$ cat src/rtl/vga_timing_gen.sv
// VGA pixel-timing generator: clock divider, beam position counters, syncs, display enable.
// Optional start-of-frame tick is enabled by defining VGA_FRAME_TICK_EN.
module vga_timing_gen #(
    parameter int unsigned CLK_DIV  = 2,
    parameter int unsigned H_ACTIVE = 640,
    parameter int unsigned H_FP     = 16,
    parameter int unsigned H_SYNC   = 96,
    parameter int unsigned H_BP     = 48,
    parameter int unsigned V_ACTIVE = 480,
    parameter int unsigned V_FP     = 10,
    parameter int unsigned V_SYNC   = 2,
    parameter int unsigned V_BP     = 33
) (
    input  logic       clk_i,
    input  logic       reset_i,
    output logic       pix_en_o,
    output logic       VGA_clk_o,
    output logic       hsync_no,
    output logic       vsync_no,
    output logic [9:0] hpos_o,
    output logic [9:0] vpos_o,
    output logic       display_enable_o,
    output logic       frame_start_o
);

    localparam int unsigned H_TOTAL = H_ACTIVE + H_FP + H_SYNC + H_BP;
    localparam int unsigned V_TOTAL = V_ACTIVE + V_FP + V_SYNC + V_BP;
    localparam int unsigned DivW    = (CLK_DIV > 2) ? $clog2(CLK_DIV) : 1;

    localparam logic [DivW-1:0] DivLast = DivW'(CLK_DIV - 1);
    localparam logic [DivW-1:0] DivHalf = DivW'(CLK_DIV / 2);
    localparam logic [9:0]      HLast   = 10'(H_TOTAL - 1);
    localparam logic [9:0]      VLast   = 10'(V_TOTAL - 1);
    localparam logic [9:0]      HActive = 10'(H_ACTIVE);
    localparam logic [9:0]      VActive = 10'(V_ACTIVE);
    localparam logic [9:0]      HsFirst = 10'(H_ACTIVE + H_FP);
    localparam logic [9:0]      HsLast  = 10'(H_ACTIVE + H_FP + H_SYNC - 1);
    localparam logic [9:0]      VsFirst = 10'(V_ACTIVE + V_FP);
    localparam logic [9:0]      VsLast  = 10'(V_ACTIVE + V_FP + V_SYNC - 1);

    logic [DivW-1:0] div_cnt_q, div_cnt_d;
    logic [9:0]      hpos_q, hpos_d;
    logic [9:0]      vpos_q, vpos_d;
    logic            pix_adv;
    logic            pix_en_q, vga_clk_q, hsync_n_q, vsync_n_q, de_q;

    always_comb begin
        pix_adv   = (div_cnt_q == DivLast);
        div_cnt_d = pix_adv ? '0 : div_cnt_q + 1'b1;
        hpos_d    = hpos_q;
        vpos_d    = vpos_q;
        if (pix_adv) begin
            if (hpos_q == HLast) begin
                hpos_d = '0;
                vpos_d = (vpos_q == VLast) ? '0 : vpos_q + 1'b1;
            end else begin
                hpos_d = hpos_q + 1'b1;
            end
        end
    end

    // Every output is decoded from the next-state values so it lines up with hpos_o/vpos_o.
    always_ff @(posedge clk_i or posedge reset_i) begin
        if (reset_i) begin
            div_cnt_q <= '0;
            hpos_q    <= HLast;
            vpos_q    <= VLast;
            pix_en_q  <= 1'b0;
            vga_clk_q <= 1'b0;
            hsync_n_q <= 1'b1;
            vsync_n_q <= 1'b1;
            de_q      <= 1'b0;
        end else begin
            div_cnt_q <= div_cnt_d;
            hpos_q    <= hpos_d;
            vpos_q    <= vpos_d;
            pix_en_q  <= (div_cnt_d == DivLast);
            vga_clk_q <= (div_cnt_d >= DivHalf);
            hsync_n_q <= !((hpos_d >= HsFirst) && (hpos_d <= HsLast));
            vsync_n_q <= !((vpos_d >= VsFirst) && (vpos_d <= VsLast));
            de_q      <= (hpos_d < HActive) && (vpos_d < VActive);
        end
    end

`ifdef VGA_FRAME_TICK_EN
    logic frame_start_q;

    always_ff @(posedge clk_i or posedge reset_i) begin
        if (reset_i) begin
            frame_start_q <= 1'b0;
        end else begin
            frame_start_q <= pix_adv && (hpos_d == '0) && (vpos_d == '0);
        end
    end

    assign frame_start_o = frame_start_q;
`else
    assign frame_start_o = 1'b0;
`endif

    assign pix_en_o         = pix_en_q;
    assign VGA_clk_o        = vga_clk_q;
    assign hsync_no         = hsync_n_q;
    assign vsync_no         = vsync_n_q;
    assign hpos_o           = hpos_q;
    assign vpos_o           = vpos_q;
    assign display_enable_o = de_q;

endmodule

$ cat config.mk
export PLATFORM = asap7
export DESIGN_NAME = vga_timing_gen
export DESIGN_NICKNAME = d
export VERILOG_FILES = /design/src/rtl/vga_timing_gen.sv
export SDC_FILE = /design/constraint.sdc
export NUM_CORES = 1
export LEC_CHECK = 0
export BUFFER_PORTS_ARGS = -buffer_cell BUFx2_ASAP7_75t_R
export CORE_MARGIN = 2.5
export CORE_UTILIZATION = 45
export CORNER = TC
export DETAILED_ROUTE_END_ITERATION = 10
export GPL_ROUTABILITY_DRIVEN = 0
export PLACE_DENSITY_LB_ADDON = 0.25
export SYNTH_ARGS = -nofsm -noshare
export SYNTH_HDL_FRONTEND = slang
export SYNTH_SLANG_ARGS = --single-unit
$ cat constraint.sdc
# times in ps, capacitances in fF
create_clock -name clk_i -period 680 [get_ports clk_i]
set_clock_uncertainty 20 [all_clocks]
set_input_delay 0 -clock clk_i [delete_from_list [all_inputs] [get_ports clk_i]]
set_output_delay 0 -clock clk_i [all_outputs]
set_load 3 [all_outputs]
Yosys cells after proc, flatten, opt, wreduce, memory -nomap -nowiden

Cells that the tools add are included.

Reductions and logical operators: 5
Bitwise logic cells: 0
Equal/unequal tests: 2
Order comparisons: 7
Muxes and demuxes: 6
Divide/modulo/power cells: 0
Add/subtract/negate cells: 3
$mul: 0
Shift-type cells: 0

Operators by type and width:

| operator                                                                           | count |
|---|---|
| 10-bit two-way mux                                                                 | 5 |
| 10-bit by 1-bit adder with 10-bit output (second input constant)                   | 2 |
| 10-bit == test (second input constant)                                             | 2 |
| 10-bit >= comparator (second input constant)                                       | 1 |
| 10-bit by 9-bit >= comparator with 1-bit output (second input constant)            | 1 |
| 10-bit less-or-equal comparator (second input constant)                            | 1 |
| 10-bit by 9-bit less-or-equal comparator with 1-bit output (second input constant) | 1 |
| 10-bit < comparator (second input constant)                                        | 1 |
| 10-bit by 9-bit < comparator with 1-bit output (second input constant)             | 1 |
| 1-bit logical AND                                                                  | 3 |
| 1-bit logical NOT                                                                  | 2 |
| 1-bit adder (second input constant)                                                | 1 |
| 1-bit >= comparator (second input constant)                                        | 1 |
| 1-bit two-way mux                                                                  | 1 |

Output and inout port bits: 26
Memory bits (writable): 0
Flip-flop bits (word level): 25
Bits in latches: 0
Bits of input ports: 2
Memories kept: 0
ROM bits: 0
Word-level logic and storage cells: 30

Longest topological paths before layout

Gate-level depths: netlist of the first run.

Depth in word-level cells: 7
Gate-level depth with buffers: 8

Least setup slack after synthesis of the first run

Ideal clock, no wire load.

Path kind: register -> register
Start: register pix_en_o (netlist name)
End: register vsync_n_q, in the netlist vsync_no
Stages on the path, launching flop included: 9
Slack: 284.9 ps
Library setup time: 8.2 ps
Data arrival time: 366.9 ps
Period minus slack after synthesis: 395.1 ps
Data required time: 651.8 ps
Cell sequence: DFFASRHQNx1 OR5x1 BUFx3 OR5x1 BUFx6f OR3x1 OA211x2 OA22x2 OR5x1

RTL lines:

| element              | RTL line | RTL |
|---|---|---|
| to (signal assigned) | 80       | `vsync_n_q <= !((vpos_d >= VsFirst) && (vpos_d <= VsLast));` |
| to (decl)            | 45       | `logic pix_en_q, vga_clk_q, hsync_n_q, vsync_n_q, de_q;` |

==> impl_metrics.toml, run 1 <==
[die]
start_util_pct = 49.0
core_area_um2 = 40.9
rows = 23
die_w_um = 11.7
io_pins = 28
die_h_um = 11.7
dieArea_um2 = 136

[clocking]
clkLatencyLatePin_ps = 49
cts_root_buf = "BUFx2"
cts_tree = "built"
postCtsSetupBuffers = 0
clk_path_buf_depth = 2
cts_max_level = 1
numCtsBuffers = 3
holdBufCountCts = 1
cts-resized-gates = 0
clkSlewWorstSetupHoldPaths_ps = 39
clock_sinks = 24

[synth]
synth_cell_types = 27
yosysTopAreaCell = "DFFASRHQNx1"
syn_area_per_cell_um2 = 0.137
synth.top_cell.area_share_pct = 45.4
ys_ff_latch = 24
synth_comb_area_leader = "simple AND/OR/NAND/NOR gates"
yosys-top-cells-area = "DFFASRHQNx1 45%, XNOR2x2 8.0%, INVx1 6.6%, OR3x1 5.2%, OR4x1 4.1%"
synth-simple-area-share_pct = 27.1
ys_top_cells_by_count = "30 x INVx1, 24 x DFFASRHQNx1, 12 x OR3x1"
netlist_area_um2 = 20.0
synth_compound_area_share_pct = 9.46
synth_cells = 146
async_flop_share_pct = 100
synth_xor_area_share_pct = 8.81
synth.most_common_cell = "INVx1"
yosysSeqAreaShare_pct = 45.4
ys.flop_type = "DFFASRHQNx1"
ys_warn_count = 1
synth_adder_area_share_pct = 0

[drt]
drc = 0
drt-initial-drc-count = 42
ant_nets = 0
viasPerCell = 6.14
vias = 1474
wl_um = 400
wire_per_inst_um = 1.67
drt-pass1-iter-count = 2

[setup_path]
worstPathRequired_ps = 706
end_kind = "register"
cp_max_fo = 12
worstPathArrival_ps = 458
path_class = "reg -> reg"
r2r_cells = 6
start_kind = "register"
reg2reg_to = "vsync_no$_DFF_PP1_"
reg2reg_slack_ps = 248
r2r_start = "pix_en_o$_DFF_PP0_"

[finish]
fin_cells = 240
post-route-util_pct = 58.9
area_growth_pct = 20.4
antenna_cells_inserted = 0
nets = 198
drive_above_1_share_pct = 27.3
nFillCells = 247

[outcome]
violations = "negative hold slack"
status = "complete, but fails checks"

[power]
power_density_nw_per_um2 = 1840
leakagePower_nw = 19.4
ir_worst_vdd_mv = 0.782

[placed_design]
portBuffers = 26
hpwl_um = 326
dp.cells = 236
dp_slack_ps = 256

[grt]
grtUsageTotal_pct = 3.62
grt_start_max_net_pins = 25
grt_pass1_wl_um = 642
overflow = 0
grt_pass1_vias = 1339

[timing]
tns_ps = 0
rsz0062_at_grt = "false"
fmax_mhz = 2320
finalCritPeriodShare_pct = 63.5
layout_setup_ws_ps = 248
relSlewSlack_pct = 26.7
final_hold_viol_count = 5
slew_viol_final = 0
fin_hold_ws_ps = -2.96
period_needed_ps = 432
setup_viol = 0
worst_pin_slew_ps = 235

[min_path]
min_path_type = "in -> async"

[flow_run]
cap_violations = 0
## registers in the layout, summed over array words and instances, names as in the netlist
| name | flops |
|---|---|
| hsync_no | 1 |
| hpos_o | 10 |
| vpos_o | 10 |
| pix_en_o | 1 |
| vsync_no | 1 |
| display_enable_o | 1 |
## cell type report
type                    instances  area (um^2)  area share (%)
tie cells                      25         1.09            4.53
well taps                      46         1.34            5.56
clock buffers                   3        0.219           0.907
inverters                      30         1.31            5.44
flip-flops and latches         24         9.10            37.7
multi-input cells              85         9.08            37.7
repair buffers                 27         1.97            8.16
## worst max-delay path, stage by stage (launching register included)
cell         delay [ps]
DFFASRHQNx1          84
OR5x1                74
OR5x1                89
OR3x1                48
OA211x2              40
OA22x2               26
OR5x1                46
## placed cells by master (no fill, tap or decap), drive strengths merged, types with 3 or more instances in the layout
master | synthesis | routed
AND3 | 4 | 4
DFFASRHQN | 24 | 24
OR3 | 12 | 12
NAND2 | 9 | 9
TIEHI | 1 | 24
INV | 30 | 30
XNOR2 | 10 | 10
NOR2 | 7 | 7
OAI21 | 6 | 6
BUF | 5 | 30
AND4 | 4 | 4
OR4 | 8 | 8
AO21 | 3 | 3
AND2 | 5 | 5
OR5 | 6 | 6
OR2 | 3 | 3
## through the flow
step / instance area (um^2) / power, mW / hold WS [ps]
floorplan: 21.0 / 0.0284 / 12.7
global placement: 23.8 / 0.0286 / 38.7
detailed placement: 23.8 / 0.0286 / 40.8
CTS: 24.1 / 0.0447 / 1.26
global route: 24.1 / 0.0462 / 1.96
finish: 24.1 / 0.0444 / -2.96
## where the power goes
group	switching [mW]	leakage, nW	internal (mW)
sequential	0	3.79	0.0256
clock	0.0121	0.205	0.00464
combinational	0.00189	15.4	0.000163
total	0.0140	19.4	0.0304
## metal layers
metal,global-route usage (%),vias up,wire (um)
M7,0,-,0
M4,1.97,21,54
M2,6.98,801,127
M5,1.20,0,20
M3,7.43,99,197
M1,-,553,-
M6,0,0,0
## worst max path at each step
stage / from / to / slack, ps
2_1_floorplan: pix_en_o$_DFF_PP0_ / vsync_no$_DFF_PP1_ / 285
4_1_cts: pix_en_o$_DFF_PP0_ / vsync_no$_DFF_PP1_ / 249
5_1_grt: pix_en_o$_DFF_PP0_ / vsync_no$_DFF_PP1_ / 242
6_report: pix_en_o$_DFF_PP0_ / vsync_no$_DFF_PP1_ / 248
3_3_place_gp: pix_en_o$_DFF_PP0_ / vsync_no$_DFF_PP1_ / 262
3_5_place_dp: pix_en_o$_DFF_PP0_ / vsync_no$_DFF_PP1_ / 256
## kinds of logic after synthesis
family                 Yosys count
buffers and inverters           35
other                            2
AND/OR/NAND/NOR                 58
AO/OA/AOI/OAI                   16
XOR/XNOR                        11
flip-flops                      24
No activity file was read; power rests on OpenSTA's default activity.
==> run 2: changes to the inputs <==
==> constraint.sdc (replaced) <==
# times in ps, capacitances in fF
create_clock -name clk_i -period 440 [get_ports clk_i]
set_clock_uncertainty 20 [all_clocks]
set_input_delay 0 -clock clk_i [delete_from_list [all_inputs] [get_ports clk_i]]
set_output_delay 0 -clock clk_i [all_outputs]
set_load 3 [all_outputs]
==> run 2 against run 1 <==
Against the previous run: the run now ends clean; core utilization is 1.0 points higher; sequential share of layout area is 0.65 points lower; count of clock-buffer cells in the layout is 1 higher; largest cell class unchanged; highest routed layer unchanged.
==> impl_metrics.toml, run 2 (synthesis results as in run 1) <==
[outcome]
status = "complete, no violations"

[grt]
grt_busiest_layer = "M3"
m4_usage_pct = 2.15
grtUsagem3_pct = 7.68
grtUsageTotal_pct = 3.66
grt_use_m2_pct = 7.18
grt_start_max_net_pins = 25
grt_pass1_vias = 1354
overflow = 0
grt_pass1_wl_um = 661

[setup_path]
cp_max_fo = 12
r2r_start = "hpos_o[0]$_DFF_PP1_"
start_kind = "register"
worstPathRequired_ps = 465
worstPathArrival_ps = 426
end_kind = "register"
path_class = "reg -> reg"
critPathLaunch = "hpos_o[0]$_DFF_PP1_"

[die]
start_util_pct = 49.0
die_h_um = 11.7
core_area_um2 = 40.9
io_pins = 28
rows = 23
dieArea_um2 = 136
die_w_um = 11.7

[drt]
wire_per_inst_um = 1.63
drc = 0
wl_um = 398
drt-initial-drc-count = 43
ant_nets = 0
drt-pass1-iter-count = 3
vias = 1473
viasPerCell = 6.04

[power]
ir_worst_vdd_mv = 1.19
leakagePower_nw = 20.2
power_density_nw_per_um2 = 3100

[clocking]
clkLatencyLatePin_ps = 49
cts_max_level = 1
cts_root_buf = "BUFx2"
cts-resized-gates = 0
postCtsSetupBuffers = 0
clk_path_buf_depth = 2
clock_sinks = 24
clkSlewWorstSetupHoldPaths_ps = 39
cts_tree = "built"
numCtsBuffers = 3

[timing]
final_hold_viol_count = 0
period_needed_ps = 402
relSlewSlack_pct = 27.0
tns_ps = 0
slew_viol_final = 0
finalCritPeriodShare_pct = 91.3
fmax_mhz = 2490
rsz0062_at_grt = "false"
setup_viol = 0
worst_pin_slew_ps = 234

[flow_run]
cap_violations = 0

[placed_design]
portBuffers = 26
placed_cell_area_um2 = 24.0
hpwl_um = 333

[finish]
nets = 201
final_cell_mix = "31 x BUFx2, 30 x INVx1, 24 x DFFASRHQNx1, 24 x TIEHIx1, 12 x OR3x1"
final_common_cell = "BUFx2"
antenna_cells_inserted = 0
area_growth_pct = 22.5
drive_above_1_share_pct = 28.8
design_area_um2 = 24.5

[min_path]
min_path_type = "in -> async"
run 2: changes by cell type in the layout (fill, tap and decap cells not counted), sizes merged:
cell and delta:
BUF +4
run 2: final cells by class:
class	count	area (um^2)
multi-input cells	85	9.08
inverters	30	1.31
clock buffers	4	0.394
fillers	233	16.4
well taps	46	1.34
repair buffers	30	2.22
tie cells	25	1.09
flip-flops and latches	24	9.10
run 2: per-layer routing:
| metal | wire [um] | vias up |
|---|---|---|
| M1 | - | 560 |
| M2 | 138 | 813 |
| M3 | 205 | 82 |
| M4 | 42 | 18 |
| M5 | 12 | 0 |
| M6 | 0 | 0 |
| M7 | 0 | - |
run 2: per-stage QoR:
step / utilization [%] / setup WS (ps) / power, mW / std cells / hold WS [ps]
CTS: 60.0 / 37.0 / 0.0765 / 244 / 15.9
global placement: 58.7 / 55.1 / 0.0441 / 238 / 39.5
finish: 60.0 / 38.3 / 0.0761 / 244 / 15.7
global route: 60.0 / 27.8 / 0.0786 / 244 / 19.6
floorplan: - / 44.9 / 0.0439 / 169 / 12.7
detailed placement: 58.7 / 46.8 / 0.0441 / 238 / 40.5
run 2: worst max-delay path, stage by stage (launching register included):
cell and delay (ps):
DFFASRHQNx1 82, OR5x1 50, OR5x1 83, OR3x1 47, OA211x2 39, OA22x2 26, OR5x1 47
run 2: path summary, 6_finish.rpt:
check                                     end  slack, ps  depth (start not counted)
max reg2reg                vsync_no$_DFF_PP1_         38                          6
min in group clk_i         pix_en_o$_DFF_PP0_         47                          1
max in group asynchronous  vsync_no$_DFF_PP1_        289                          4
max                        vsync_no$_DFF_PP1_         38                          6
min                        pix_en_o$_DFF_PP0_         16                          4
min reg2reg                pix_en_o$_DFF_PP0_         47                          1
run 2: report_power, final:
group | total, mW | leakage (nW) | switching, mW | internal [mW]
clock network | 0.0332 | 0.443 | 0.0185 | 0.0147
logic | 0.00335 | 15.9 | 0.00297 | 0.000365
registers | 0.0396 | 3.79 | 0 | 0.0396
total | 0.0761 | 20.2 | 0.0215 | 0.0546
run 2: what timing repair did:
item	CTS	global route
hold buffers	2	0
endpoints found under the setup margin	0	0
endpoints found under the hold margin	12	0
==> run 3: changes to the inputs <==
--- a/config.mk
+++ b/config.mk
@@ -12,6 +12,7 @@
 export DETAILED_ROUTE_END_ITERATION = 10
 export GPL_ROUTABILITY_DRIVEN = 0
 export PLACE_DENSITY_LB_ADDON = 0.25
+export RECOVER_POWER = 50
 export SYNTH_ARGS = -nofsm -noshare
 export SYNTH_HDL_FRONTEND = slang
 export SYNTH_SLANG_ARGS = --single-unit
==> run 3 against run 2 <==
Against the previous run: critical path depth stayed put; hold slack worse by 0.50 ps; fmax hardly changed.
==> impl_metrics.toml, run 3 (synthesis results as in run 1) <==
[finish]
nets = 201
antenna_cells_inserted = 0
multi_input_area_um2 = 9.08
drive_above_1_share_pct = 28.8
seq_area_um2 = 9.10
fin_cells = 244
area_growth_pct = 22.4
final_cell_mix = "32 x BUFx2, 30 x INVx1, 24 x DFFASRHQNx1, 24 x TIEHIx1, 12 x OR3x1"
design_area_um2 = 24.5
nFillCells = 234
final_common_cell = "BUFx2"

[power]
netSwitchingFraction_pct = 28.2
intPower_mw = 0.0546
p_seq_share_pct = 52.1
power_density_nw_per_um2 = 3100
clock_power_share_pct = 43.5
leakagePower_nw = 20.1
switching_power_mw = 0.0214
power_frac_comb_pct = 4.4
ir_worst_vdd_mv = 1.19

[grt]
grt_pass1_wl_um = 661
grtUsageTotal_pct = 3.66
grt_pass1_vias = 1354
overflow = 0
grt_start_max_net_pins = 25

[clocking]
clock_sinks = 24
cts-resized-gates = 0
clk_path_buf_depth = 2
clkLatencyLatePin_ps = 49
cts_max_level = 1
numCtsBuffers = 3
clkSlewWorstSetupHoldPaths_ps = 39
postCtsSetupBuffers = 0
cts_root_buf = "BUFx2"
cts_tree = "built"

[setup_path]
reg2reg_slack_ps = 38
worstPathRequired_ps = 465
worstPathArrival_ps = 426
reg2reg_to = "vsync_no$_DFF_PP1_"
r2r_cells = 6
end_kind = "register"
cp_max_fo = 12
start_kind = "register"
path_class = "reg -> reg"
r2r_start = "hpos_o[0]$_DFF_PP1_"

[drt]
drt-initial-drc-count = 51
ant_nets = 0
wl_um = 398
drt-pass1-iter-count = 3
drc = 0
wire_per_inst_um = 1.63
m3_wirelength_um = 205
viasPerCell = 6.06
m4_wirelength_um = 41
vias = 1478
wl_m2_um = 138

[placed_design]
dp_slack_ps = 46.8
portBuffers = 26
hpwl_um = 333
placed_cell_area_um2 = 24.0
dp.cells = 238

[die]
rows = 23
start_util_pct = 49.0
die_h_um = 11.7
core_area_um2 = 40.9
io_pins = 28
die_w_um = 11.7
dieArea_um2 = 136

[timing]
finalCritPeriodShare_pct = 91.3
relSlewSlack_pct = 27.2
rsz0062_at_grt = "false"
period_needed_ps = 402
tns_ps = 0
final_hold_viol_count = 0
layout_setup_ws_ps = 38.3
setup_viol = 0
fin_hold_ws_ps = 15.2
fmax_mhz = 2490
slew_viol_final = 0
worst_pin_slew_ps = 233

[min_path]
min_path_type = "in -> async"

[flow_run]
cap_violations = 0

[outcome]
status = "complete, no violations"
==> run 3: changes by cell type in the layout (fill, tap and decap cells not counted) <==
cell	delta
BUFx2	+1
BUFx3	-1
==> run 3: repair_timing <==
item                                   CTS  global route
hold buffers                             2             0
endpoints found under the hold margin   12             0
setup endpoints to repair                0             0
==> run 3: cell type report <==
| cell class | instances | area share [%] |
|---|---|---|
| multi-input cells | 85 | 37.0 |
| repair buffers | 30 | 8.98 |
| tie cells | 25 | 4.46 |
| inverters | 30 | 5.35 |
| well taps | 46 | 5.47 |
| flip-flops and latches | 24 | 37.1 |
| clock buffers | 4 | 1.61 |
==> run 3: worst max-delay path, stage by stage, from the launching register on <==
cell,delay [ps]
DFFASRHQNx1,82
OR5x1,50
OR5x1,83
OR3x1,47
OA211x2,39
OA22x2,26
OR5x1,47
==> run 3: per-stage QoR <==
stage	power (mW)	utilization (%)
floorplan	0.0439	-
global route	0.0786	59.9
finish	0.0761	59.9
detailed placement	0.0441	58.7
CTS	0.0765	60.0
global placement	0.0441	58.7
==> run 3: power by group through the flow <==
stage / Combinational [mW] / Clock (mW) / Sequential [mW]
after floorplan: 0.00279 / 0 / 0.0411
after global placement: 0.00298 / 0 / 0.0411
after detailed placement: 0.00300 / 0 / 0.0411
after CTS: 0.00328 / 0.0336 / 0.0396
after global routing: 0.00370 / 0.0353 / 0.0396
final: 0.00335 / 0.0331 / 0.0396
==> run 3: metal layers <==
layer,global-route usage [%],share of wire [%]
M3,7.68,52
M4,2.15,10
M2,7.18,35
M5,0.690,3.0
M6,0,0
M7,0,0
==> run 3: worst max-delay path by stage <==
| stage | from | to | slack (ps) | depth (start not counted) |
|---|---|---|---|---|
| 6_report | hpos_o[0]$_DFF_PP1_ | vsync_no$_DFF_PP1_ | 38 | 6 |
| 5_1_grt | hpos_o[0]$_DFF_PP1_ | vsync_no$_DFF_PP1_ | 28 | 6 |
| 4_1_cts | hpos_o[0]$_DFF_PP1_ | vsync_no$_DFF_PP1_ | 37 | 6 |
| 3_5_place_dp | hpos_o[0]$_DFF_PP1_ | vsync_no$_DFF_PP1_ | 47 | 6 |
| 3_3_place_gp | hpos_o[0]$_DFF_PP1_ | vsync_no$_DFF_PP1_ | 55 | 6 |
| 2_1_floorplan | pix_en_o$_DFF_PP0_ | vsync_no$_DFF_PP1_ | 45 | 8 |
